[src/rtl/inst_fetch_if.sv]
// Instruction-bus read channel: single outstanding request, one-cycle read-data strobe.
interface inst_fetch_if;
  logic        ibus_req;
  logic [31:0] ibus_addr;
  logic        ibus_rvalid;
  logic [31:0] ibus_rdata;

  modport master (output ibus_req, ibus_addr, input ibus_rvalid, ibus_rdata);
  modport slave  (input ibus_req, ibus_addr, output ibus_rvalid, ibus_rdata);
endinterface

[src/rtl/inst_fetch.sv]
// Instruction-fetch stage: one outstanding ibus read, a one-entry hold buffer
// for decode stalls, and a discard state that absorbs flushed responses.
module inst_fetch #(
  parameter int unsigned EXC_W = 32
) (
  input  logic             clk,
  input  logic             rst,
  input  logic             i_en,
  input  logic [31:0]      pc,
  input  logic [EXC_W-1:0] excp_in,
  input  logic             stall,
  input  logic             flush,
  inst_fetch_if.master     ibus,
  output logic             fetch_stall,
  output logic             id_valid,
  output logic [31:0]      id_pc,
  output logic [31:0]      id_inst,
  output logic [EXC_W-1:0] id_excp
);

  typedef enum logic [1:0] {
    S_IDLE    = 2'd0,
    S_WAIT    = 2'd1,
    S_HOLD    = 2'd2,
    S_DISCARD = 2'd3
  } state_t;

  state_t           state, state_d;
  logic [31:0]      addr_q;
  logic [31:0]      hold_pc, hold_inst;
  logic [EXC_W-1:0] hold_excp;

  logic             accept;
  logic             load_addr;
  logic             res_valid;
  logic             to_hold;
  logic [31:0]      res_pc, res_inst;
  logic [EXC_W-1:0] res_excp;

  assign accept         = (state == S_IDLE) && i_en && !flush;
  assign fetch_stall    = (state != S_IDLE);
  assign ibus.ibus_req  = (state == S_WAIT) || (state == S_DISCARD);
  assign ibus.ibus_addr = addr_q;

  // res_valid routes a result into IF/ID, to_hold into the buffer; never both.
  always_comb begin
    state_d   = state;
    load_addr = 1'b0;
    res_valid = 1'b0;
    to_hold   = 1'b0;
    res_pc    = '0;
    res_inst  = '0;
    res_excp  = '0;
    unique case (state)
      S_IDLE: begin
        if (accept) begin
          if (excp_in == '0) begin
            load_addr = 1'b1;
            state_d   = S_WAIT;
          end else begin
            res_pc   = pc;
            res_excp = excp_in;
            if (stall) begin
              to_hold = 1'b1;
              state_d = S_HOLD;
            end else begin
              res_valid = 1'b1;
            end
          end
        end
      end
      S_WAIT: begin
        if (flush) begin
          state_d = ibus.ibus_rvalid ? S_IDLE : S_DISCARD;
        end else if (ibus.ibus_rvalid) begin
          res_pc   = addr_q;
          res_inst = ibus.ibus_rdata;
          if (stall) begin
            to_hold = 1'b1;
            state_d = S_HOLD;
          end else begin
            res_valid = 1'b1;
            state_d   = S_IDLE;
          end
        end
      end
      S_HOLD: begin
        if (flush) begin
          state_d = S_IDLE;
        end else if (!stall) begin
          res_pc    = hold_pc;
          res_inst  = hold_inst;
          res_excp  = hold_excp;
          res_valid = 1'b1;
          state_d   = S_IDLE;
        end
      end
      S_DISCARD: begin
        if (ibus.ibus_rvalid) state_d = S_IDLE;
      end
      default: state_d = S_IDLE;
    endcase
  end

  always_ff @(posedge clk or negedge rst) begin
    if (!rst) begin
      state  <= S_IDLE;
      addr_q <= '0;
    end else begin
      state <= state_d;
      if (load_addr) addr_q <= pc;
    end
  end

  always_ff @(posedge clk or negedge rst) begin
    if (!rst) begin
      hold_pc   <= '0;
      hold_inst <= '0;
      hold_excp <= '0;
    end else if (to_hold) begin
      hold_pc   <= res_pc;
      hold_inst <= res_inst;
      hold_excp <= res_excp;
    end
  end

  always_ff @(posedge clk or negedge rst) begin
    if (!rst) begin
      id_valid <= 1'b0;
      id_pc    <= '0;
      id_inst  <= '0;
      id_excp  <= '0;
    end else if (flush) begin
      id_valid <= 1'b0;
    end else if (!stall) begin
      id_valid <= res_valid;
      if (res_valid) begin
        id_pc   <= res_pc;
        id_inst <= res_inst;
        id_excp <= res_excp;
      end
    end
  end

endmodule

[src/flat_wrapper.sv]
// flat-port wrapper written by rule: the top's interface ports become plain ports
module inst_fetch_flat 
#(
  parameter int unsigned EXC_W = 32
)
  (clk, rst, i_en, pc, excp_in, stall, flush, fetch_stall, id_valid, id_pc, id_inst, id_excp, ibus_ibus_req, ibus_ibus_addr, ibus_ibus_rvalid, ibus_ibus_rdata);
  inst_fetch_if ibus_i ();
  input  logic clk;
  input  logic rst;
  input  logic i_en;
  input  logic [31:0] pc;
  input  logic [EXC_W-1:0] excp_in;
  input  logic stall;
  input  logic flush;
  output logic fetch_stall;
  output logic id_valid;
  output logic [31:0] id_pc;
  output logic [31:0] id_inst;
  output logic [EXC_W-1:0] id_excp;
  output wire logic [$bits(ibus_i.ibus_req)-1:0] ibus_ibus_req;
  output wire logic [$bits(ibus_i.ibus_addr)-1:0] ibus_ibus_addr;
  input wire logic [$bits(ibus_i.ibus_rvalid)-1:0] ibus_ibus_rvalid;
  input wire logic [$bits(ibus_i.ibus_rdata)-1:0] ibus_ibus_rdata;
  assign ibus_ibus_req = ibus_i.ibus_req;
  assign ibus_ibus_addr = ibus_i.ibus_addr;
  assign ibus_i.ibus_rvalid = ibus_ibus_rvalid;
  assign ibus_i.ibus_rdata = ibus_ibus_rdata;
  inst_fetch #(.EXC_W(EXC_W)) u_core (.clk(clk), .rst(rst), .i_en(i_en), .pc(pc), .excp_in(excp_in), .stall(stall), .flush(flush), .ibus(ibus_i), .fetch_stall(fetch_stall), .id_valid(id_valid), .id_pc(id_pc), .id_inst(id_inst), .id_excp(id_excp));
endmodule
[config.mk]
export PLATFORM = ihp-sg13g2
export DESIGN_NAME = inst_fetch_flat
export DESIGN_NICKNAME = d
export VERILOG_FILES = /design/src/rtl/inst_fetch_if.sv /design/src/rtl/inst_fetch.sv /design/src/flat_wrapper.sv
export SDC_FILE = /design/constraint.sdc
export NUM_CORES = 1
export LEC_CHECK = 0
export BUFFER_PORTS_ARGS = -buffer_cell sg13g2_buf_1
export CAP_MARGIN = 20
export CORE_MARGIN = 22
export CORE_UTILIZATION = 60
export CTS_CLUSTER_DIAMETER = 200
export DETAILED_ROUTE_END_ITERATION = 12
export HOLD_SLACK_MARGIN = 0.12
export PLACE_DENSITY_LB_ADDON = 0.3
export SLEW_MARGIN = 10
export SYNTH_ARGS = -nofsm -noshare
export SYNTH_HDL_FRONTEND = slang
export SYNTH_SLANG_ARGS = --single-unit
export TNS_END_PERCENT = 30
[constraint.sdc]
create_clock -name clk -period 4.2 [get_ports clk]
set_clock_uncertainty 0.15 [all_clocks]
set_input_delay 0.42 -clock clk [delete_from_list [all_inputs] [get_ports clk]]
set_output_delay 0.42 -clock clk [all_outputs]
set_load 0.03 [all_outputs]
==> metrics, run 1 <==
global-route usage over all layers 10.8%; vias in the first global route 9214; Comb pwr share 8.2%; CTS sink cnt 227; pwr/cell area 240 mW/mm2; PortBufs 232; Core Region 0.0330 mm2; gp weighted congestion 0.579; flops & latches, synth 227; RSZ-0062 raised after global routing no; final net count 1523; # Taps 0; grt total ovfl 0; Post-DRT Antenna Nets 0; Die X 226 um; Max H-tree Level 3; Sw Pwr 1000 uW; Die H 226 um; hold violation count in the final report 0; routed wire length 41900 um; drt pass-1 iters 4; cts bufs inserted 38; crit path kind input pin to flop; critical path arrival 2.45 ns; synth warn 1; Clock power frac 34.3%; Yosys cell types 25; CTS tree done; share of layout cells above drive strength 1 3.87%; Finished Cell Area 0.0234 mm2; sequential share of power 57.5%; Rel. slew slack 69.0%; Worst-Margin Slew 0.778 ns; min Tclk post-route 2.43 ns; Max rail drop VDD 3.60 mV; status finished clean; Mean Syn Cell Area 18.4 um2; n_diodes 0; fmax 0.412 GHz; Vias/cell 6.22; fin. max-slew vios 0; Syn Nets 1184; post-CTS setup repair buffer count 0; Setup-failing EPs final 0; Leak 0.756 uW; Internal Power 4630 uW; pins over their fanout limit 0; post-DP HPWL 33000 um; CTS resizes 0; placed cell area 0.0217 mm2; CP required 4.22 ns; cell count after synthesis 1082; clk slew on worst S/H paths 0.02 ns; first-pass GRT wire length 64100 um; post-synthesis sequential area ratio 55.8%; Vias 8845; DRT iter0 DRCs 483; Site Rows 48; Post-Syn Area 0.0199 mm2; sw frac 17.8%; Crit. End Element flop; largest net degree at the start of global routing 9; Period Utilization, post-route 57.7%; final setup TNS 0 ns; Hold Buf Count CTS 0; Syn-to-layout area delta 17.6%; clock latency on the worst-skew pair 0.29 ns; Filler Cells Inserted 1462; max-cap viol count 0; die area 0.0512 mm2; Setup crit start kind input pin; Final Non-Filler Cells 1423; most common cell after layout, fill and taps aside buf_1; leading cell types in the layout, fill and taps excluded 380 x buf_1, 227 x dfrbpq_1, 164 x inv_1; Cells after DPL 1381; critical path fanouts, max 8; wire per inst 29.5 um; IO Pins 233; CTS root buf buf_8; number of antenna violations at the first check in global routing 0; drt drc 0; maximum root-to-sink buffer count 3; initial core utilization 60.4%; Hold WC Path Type flop to flop
==> synth_stat cells <==
cell / count / area share, %
buf_2: 12 / 0.55
a21oi_2: 1 / 0.073
a21oi_1: 1 / 0.046
buf_1: 46 / 1.7
nand3_1: 65 / 3.0
nor4_1: 1 / 0.055
nand2_1: 98 / 3.6
nor2_1: 1 / 0.036
o21ai_1: 163 / 7.4
a22oi_1: 97 / 5.3
nand2b_1: 1 / 0.046
nor3_1: 1 / 0.046
nor2_2: 1 / 0.055
buf_16: 4 / 0.91
nand4_1: 3 / 0.16
nor4_2: 8 / 0.87
buf_8: 5 / 0.59
buf_4: 16 / 1.2
inv_1: 164 / 4.5
dfrbpq_1: 227 / 56
or2_1: 1 / 0.046
a21o_1: 34 / 2.2
mux2_1: 128 / 12
and3_2: 1 / 0.064
and4_1: 3 / 0.22
==> layer usage <==
layer / routed length, um / GRT usage (%)
Metal5: 8 / 0
Metal4: 1460 / 0.346
Metal3: 17800 / 16.1
Metal2: 22700 / 28.0
==> power by group through the flow <==
stage	Combinational [uW]	Sequential, uW	Clock [uW]
after floorplan	225	3310	0
after global placement	447	3250	0
after detailed placement	461	3260	0
after CTS	462	3240	1940
after global routing	503	3250	2020
final	460	3240	1930
==> sequential cells by signal, indices dropped and copies added (netlist names), 2 cells and up <==
register	flops
u_core.hold_excp	32
u_core.hold_inst	32
u_core.hold_pc	32
u_core.ibus.ibus_addr	32
u_core.id_excp	32
u_core.id_inst	32
u_core.id_pc	32
u_core.state	2
==> path summary, 6_finish.rpt <==
path | cells after the start | end | slack [ns] | startpoint
worst max-delay path | 9 | u_core.id_inst[17] | 1.77 | excp_in[9]
worst min-delay path | 2 | u_core.hold_excp[11] | 0.15 | u_core.hold_excp[11]
worst max register to register | 8 | u_core.hold_inst[10] | 2.00 | u_core.state[0]
worst min register to register | 2 | u_core.hold_excp[11] | 0.15 | u_core.hold_excp[11]
max in group asynchronous | 5 | u_core.id_pc[29] | 2.50 | rst
min in group asynchronous | 1 | u_core.id_pc[16] | 0.39 | rst
==> worst max-delay path: stages <==
cell and delay, ns:
buf_1 0.09, nor4_2 0.21, and4_1 0.21, a21oi_2 0.16
o21ai_1 0.44, buf_2 0.24, buf_1 0.21, buf_1 0.25
mux2_1 0.21
==> kinds of logic (layout without fill, tap and decap cells) <==
kind of cell	count (synthesis)	after routing	share of synthesized area (%)
compound gates	296	296	15.0
buf+inv	247	588	9.37
flops	227	227	55.8
mux	128	128	11.7
simple gates	184	184	8.14
==> through the flow <==
stage	hold WS [ns]	power, uW	utilization (%)	setup slack (ns)
6_report	0.146	5630	71.0	1.77
5_1_grt	0.134	5770	71.0	1.58
4_1_cts	0.138	5640	71.0	1.79
3_5_place_dp	0.140	3720	65.8	1.46
3_3_place_gp	0.138	3700	65.8	1.46
2_1_floorplan	0.127	3540	-	2.53
==> layout make-up <==
type	instances	area (um2)	area share (%)
clock buffers	42	1710	7.29
inverters	164	893	3.81
multi-input cells	608	6930	29.6
flip-flops and latches	227	11100	47.5
repair buffers	382	2780	11.8
Power figures use the tool's default switching activity.
==> run 2, diff against run 1 <==
ABC_AREA = 1   (was not set)
CORE_UTILIZATION = 55   (was 60)
clock period = 2.3 ns   (was 4.2 ns; I/O delays follow)
==> metrics, run 2 <==
post-DP HPWL 33400 um (was 33000 um); slowest CP cell dlygate4sd3_1 (was o21ai_1); Syn Nets 1301 (was 1184); post-synthesis sequential area ratio 58.4% (was 55.8%); Rel. slew slack 86.9% (was 69.0%); cell count after synthesis 1199 (was 1082); IO Pins 233 (unchanged); Post-Syn Area 0.0191 mm2 (was 0.0199 mm2); PortBufs 232 (unchanged); Die X 230 um (was 226 um); Setup crit end u_core.id_inst[25] (was u_core.id_inst[17]); Place WS 0.331 ns (was 1.46 ns); critical path depth 16 (was 9); Crit. End Element flop (unchanged); Max rail drop VDD 8.76 mV (was 3.60 mV); pins over their fanout limit 0 (unchanged); top-count cell post-synth nand2_1 (was dfrbpq_1); first-pass GRT wire length 70400 um (was 64100 um); vias in the first global route 10000 (was 9214); global-route usage over all layers 11.5% (was 10.8%); share of Yosys cell area claimed by the top area cell type 58.4% (was 55.8%); CTS tree done (unchanged); Mean Syn Cell Area 15.9 um2 (was 18.4 um2); Critical Path, Cell by Cell dlygate4sd3_1 > buf_1 > inv_1 > nand2b_1 > nor2_1 > nand2_1 > nor2_1 > nand2_2 > nand2_2 > nand2_2 > nand2_2 > buf_2 > buf_2 > buf_1 > nand3_1 > nand2_1 (was buf_1 > nor4_2 > and4_1 > a21oi_2 > o21ai_1 > buf_2 > buf_1 > buf_1 > mux2_1); RSZ-0062 raised after global routing no (unchanged); pwr/cell area 482 mW/mm2 (was 240 mW/mm2); critical path arrival 2.11 ns (was 2.45 ns); critical path fanouts, max 8 (unchanged); r2r startpoint u_core.state[1] (was u_core.state[0]); Comb pwr share 14.3% (was 8.2%); Clock power frac 30.0% (was 34.3%); routed wire length 45900 um (was 41900 um); max-cap viol count 0 (unchanged); Worst-Margin Slew 0.330 ns (was 0.778 ns); final net count 1757 (was 1523); Core Region 0.0344 mm2 (was 0.0330 mm2); most common cell after layout, fill and taps aside buf_1 (unchanged); flops & latches, synth 227 (unchanged); post-CTS setup repair buffer count 0 (unchanged); CP required 2.31 ns (was 4.22 ns); hold violation count in the final report 0 (unchanged); Setup-failing EPs final 0 (unchanged); min Tclk post-route 2.10 ns; cell family with most CP delay buffers and inverters (unchanged); clk slew on worst S/H paths 0.02 ns (about the same); CP Buf/Inv Count 6 (was 4); status finished clean (unchanged); drt pass-1 iters 5 (was 4); Setup WS post-layout 0.202 ns (was 1.77 ns); Site Rows 49 (was 48); Post-DRT Antenna Nets 0 (unchanged); fmax 0.477 GHz; initial core utilization 55.4% (was 60.4%); Leak 0.804 uW (was 0.756 uW); Setup crit start kind input pin (unchanged); crit path kind input pin to flop (unchanged); Synth area leader dfrbpq_1 (unchanged); Yosys cell types 21 (was 25); n_diodes 0 (unchanged); DRT iter0 DRCs 732 (was 483); largest cells by area after synthesis dfrbpq_1 58%, nand2_1 13%, o21ai_1 7.8% (was dfrbpq_1 56%, mux2_1 12%, o21ai_1 7.4%); Hold WC Path Type flop to flop (unchanged); wire per inst 27.7 um (was 29.5 um); fin. max-slew vios 0 (unchanged); clock latency on the worst-skew pair 0.29 ns (about the same); largest net degree at the start of global routing 9 (unchanged); Sw Pwr 2540 uW (was 1000 uW); Syn-to-layout area delta 28.4% (was 17.6%); Top cell by count, worst path nand2_2 (was buf_1); gp weighted congestion 0.559 (was 0.579); die area 0.0530 mm2 (was 0.0512 mm2); leading cell types in the layout, fill and taps excluded 390 x buf_1, 340 x nand2_1, 227 x dfrbpq_1 (was 380 x buf_1, 227 x dfrbpq_1, 164 x inv_1); Post-synth top flop dfrbpq_1 (unchanged); grt total ovfl 0 (unchanged); Vias/cell 5.95 (was 6.22); worst setup path start excp_in[21] (was excp_in[9]); Die H 230 um (was 226 um); share of layout cells above drive strength 1 3.74% (was 3.87%); sequential share of power 55.7% (was 57.5%); sw frac 21.6% (was 17.8%); cts bufs inserted 38 (unchanged); Period Utilization, post-route 91.2%; reg-to-reg setup timing slack 0.44 ns (was 2.00 ns); number of antenna violations at the first check in global routing 0 (unchanged); synth cell count leaders 340 x nand2_1, 227 x dfrbpq_1, 163 x o21ai_1 (was 227 x dfrbpq_1, 164 x inv_1, 163 x o21ai_1); final setup TNS 0 ns (unchanged); Max H-tree Level 3 (unchanged); maximum root-to-sink buffer count 3 (unchanged); drt drc 0 (unchanged); synth warn 1 (unchanged); CTS sink cnt 227 (unchanged); Vias 9867 (was 8845); Internal Power 9250 uW (was 4630 uW); reg2reg end u_core.id_excp[14] (was u_core.hold_inst[10]); # Taps 0 (unchanged); CTS root buf buf_8 (unchanged); R2R depth 8 (unchanged); Crit path largest cell delay 0.37 ns (was 0.44 ns)
## run 2: cell count changes in the layout (fill, tap and decap cells not counted), sizes merged, moves of 3 or more
cell,previous run,this run
a21oi,2,5
nand2,98,345
mux2,128,0
nor2,2,20
inv,164,151
nor4,9,1
buf,424,445
nand3,65,98
dlygate4sd3,0,99
nand4,3,0
a21o,34,0
and4,3,0
## run 2: layout make-up
cell class | instances | area [um2]
Clock buffer | 42 | 1710
Fill cell | 1507 | 9940
Inverter | 151 | 824
Multi-Input combinational cell | 735 | 6210
Sequential cell | 227 | 11100
Timing Repair Buffer | 502 | 4610
## run 2: logic make-up after synthesis
| kind of cell | share of synthesized area [%] |
|---|---|
| DFF | 58.4 |
| AOI/OAI and AO/OA | 13.5 |
| buffers and inverters | 9.07 |
| and+or+nand+nor | 19.1 |
## run 2: power groups by stage
stage	combinational (uW)	sequential (uW)	clock (uW)
6_report	1690	6570	3530
5_1_grt	1860	6620	3710
4_1_cts	1680	6570	3550
3_5_place_dp	1580	6600	0
3_3_place_gp	1540	6600	0
2_1_floorplan	766	6830	0
## run 2: worst min path at each step
stage / slack (ns) / end / cells past startpoint / startpoint
global placement: 0.13 / u_core.hold_inst[3] / 2 / u_core.hold_inst[3]
detailed placement: 0.13 / u_core.hold_inst[3] / 2 / u_core.hold_inst[3]
floorplan: 0.12 / u_core.hold_inst[0] / 2 / u_core.hold_inst[0]
finish: 0.14 / u_core.hold_inst[31] / 2 / u_core.hold_inst[31]
global route: 0.15 / u_core.hold_inst[3] / 2 / u_core.hold_inst[3]
CTS: 0.13 / u_core.id_valid / 4 / flush
## run 2: repair_timing
item,4_1_cts,5_1_grt
hold buffers,99,0
resized for setup,0,1
endpoints found under the setup margin,0,7
endpoints found under the hold margin,196,0
## run 2: routing by layer
metal | wire length, um | global-route usage [%] | share of wire, %
Metal2 | 24200 | 29.7 | 53
Metal3 | 19600 | 17.2 | 43
Metal4 | 2050 | 0.750 | 4.5
Metal5 | 0 | 0 | 0
## run 2: through the flow
step	cells	util [%]	total power, uW	hold WS [ns]	cell area, um2
after CTS	1657	71.1	11800	0.129	24500
after global placement	1516	61.4	8140	0.128	21100
after detailed placement	1516	61.4	8180	0.134	21100
after global routing	1657	71.1	12200	0.148	24500
final	1657	71.1	11800	0.136	24500
after floorplan	1199	-	7600	0.119	19100
## run 2: worst reg2reg max path, stage by stage, from the launching register on
cell and delay (ns):
dfrbpq_1 0.22, nor2b_1 0.11, nand2_1 0.11, buf_1 0.24
buf_1 0.23, buf_1 0.23, buf_1 0.24, nand3_1 0.16
nand2_1 0.07
==> run 3, diff against run 2 <==
CORE_ASPECT_RATIO = 1.4   (was not set)
==> metrics, run 3 (synthesis gave the netlist of run 2 again) <==
status finished clean (unchanged); Max H-tree Level 3 (unchanged); min Tclk post-route 2.06 ns (was 2.10 ns); routed wire length 44300 um (was 45900 um); wire per inst 26.6 um (was 27.7 um); critical path fanouts, max 8 (unchanged); Max rail drop VDD 7.28 mV (was 8.76 mV); initial core utilization 55.4% (about the same); cts bufs inserted 38 (unchanged); Crit. End Element flop (unchanged); grt total ovfl 0 (unchanged); CTS sink cnt 227 (unchanged); max-cap viol count 0 (unchanged); slowest CP cell dlygate4sd3_1 (unchanged); Period Utilization, post-route 89.7% (was 91.2%); clock latency on the worst-skew pair 0.29 ns (about the same); fin. max-slew vios 0 (unchanged); clk slew on worst S/H paths 0.03 ns (was 0.02 ns); n_diodes 0 (unchanged); Final Non-Filler Cells 1666 (was 1657); final net count 1766 (was 1757); DRT iter0 DRCs 565 (was 732); Vias/cell 5.96 (was 5.95); Syn-to-layout area delta 28.6% (was 28.4%); number of antenna violations at the first check in global routing 0 (unchanged); maximum root-to-sink buffer count 3 (unchanged); Worst-Margin Slew 0.375 ns (was 0.330 ns); Setup WS post-layout 0.237 ns (was 0.202 ns); leading cell types in the layout, fill and taps excluded 401 x buf_1, 340 x nand2_1, 227 x dfrbpq_1 (was 390 x buf_1, 340 x nand2_1, 227 x dfrbpq_1); global-route usage over all layers 11.1% (was 11.5%); pwr/cell area 480 mW/mm2 (was 482 mW/mm2); IO Pins 233 (unchanged); Hold WC Path Type flop to flop (unchanged); Leak 0.799 uW (was 0.804 uW); drt pass-1 iters 5 (unchanged); critical path arrival 2.07 ns (was 2.11 ns); post-CTS setup repair buffer count 0 (unchanged); first-pass GRT wire length 68000 um (was 70400 um); drt drc 0 (unchanged); share of layout cells above drive strength 1 3.72% (was 3.74%); Crit path largest cell delay 0.37 ns (about the same); Cells after DPL 1527 (was 1516); post-DP HPWL 33300 um (was 33400 um); # Taps 0 (unchanged); Post-DRT Antenna Nets 0 (unchanged); PortBufs 232 (unchanged); CTS root buf buf_8 (unchanged); Setup crit start kind input pin (unchanged); die area 0.0532 mm2 (was 0.0530 mm2); CTS resizes 0 (unchanged); Vias 9933 (was 9867); largest net degree at the start of global routing 9 (unchanged); vias in the first global route 9895 (was 10000); Place WS 0.380 ns (was 0.331 ns); CTS tree done (unchanged); RSZ-0062 raised after global routing no (unchanged); Hold Buf Count CTS 97 (was 99); Critical Path, Cell by Cell dlygate4sd3_1 > buf_1 > inv_1 > nand2_1 > nor2_1 > nand2_1 > nor2_1 > nand2_2 > nand2_2 > buf_1 > buf_1 > buf_1 > o21ai_1 > nand2_1 > nand2_1 (was dlygate4sd3_1 > buf_1 > inv_1 > nand2b_1 > nor2_1 > nand2_1 > nor2_1 > nand2_2 > nand2_2 > nand2_2 > nand2_2 > buf_2 > buf_2 > buf_1 > nand3_1 > nand2_1); CP required 2.31 ns (about the same); pins over their fanout limit 0 (unchanged); Rel. slew slack 85.1% (was 86.9%); crit path kind input pin to flop (unchanged); fmax 0.485 GHz (was 0.477 GHz); final setup TNS 0 ns (unchanged); gp weighted congestion 0.553 (was 0.559); hold violation count in the final report 0 (unchanged); Site Rows 58 (was 49); Setup-failing EPs final 0 (unchanged); most common cell after layout, fill and taps aside buf_1 (unchanged); Die X 201 um (was 230 um); Die H 264 um (was 230 um); Core Region 0.0344 mm2 (about the same)
[run 3: cell types whose count changed in the layout (fill, tap and decap cells not counted), sizes merged]
cell | previous run | this run
buf | 445 | 456
dlygate4sd3 | 99 | 97
[run 3: cell type report]
type,count,area [um2]
fill,1532,9900
clock buffer,42,1710
sequential,227,11100
inverter,151,824
multi-input combinational,735,6210
timing repair buffer,511,4650
[run 3: final timing paths]
| path | from | to | slack (ns) | cells past startpoint |
|---|---|---|---|---|
| worst max-delay path | excp_in[23] | u_core.id_pc[23] | 0.24 | 15 |
| worst min-delay path | u_core.hold_inst[18] | u_core.hold_inst[18] | 0.14 | 2 |
| worst max register to register | u_core.state[1] | u_core.hold_pc[27] | 0.48 | 9 |
| worst min register to register | u_core.hold_inst[18] | u_core.hold_inst[18] | 0.14 | 2 |
| max in group asynchronous | rst | u_core.hold_inst[17] | 1.17 | 4 |
| min in group asynchronous | rst | u_core.hold_pc[20] | 0.33 | 2 |
[run 3: metal layers]
layer | global-route usage, % | routed length (um) | vias up
Metal3 | 16.2 | 18800 | 344
Metal2 | 29.0 | 23400 | 4543
Metal1 | - | - | 5046
Metal4 | 0.408 | 2130 | 0
Metal5 | 0 | 0 | -
[run 3: power by group]
part	internal, uW	total (uW)	switching (uW)
clock	2370	3520	1150
sequential	6310	6550	239
combinational	568	1700	1130
total	9240	11800	2520
[run 3: metrics by stage]
stage | util [%] | hold slack (ns) | total power (uW) | instance area (um2)
after CTS | 71.2 | 0.134 | 11800 | 24500
final | 71.2 | 0.142 | 11800 | 24500
after global routing | 71.2 | 0.146 | 12100 | 24500
after global placement | 61.6 | 0.128 | 8130 | 21200
after detailed placement | 61.6 | 0.134 | 8180 | 21200
after floorplan | - | 0.119 | 7600 | 19100
[run 3: worst max-delay path: cells and delay by family]
kind	cells	cell delay (ns)
AND/OR/NAND/NOR	8	0.61
AO/OA/AOI/OAI	1	0.11
buffers and inverters	6	1.10
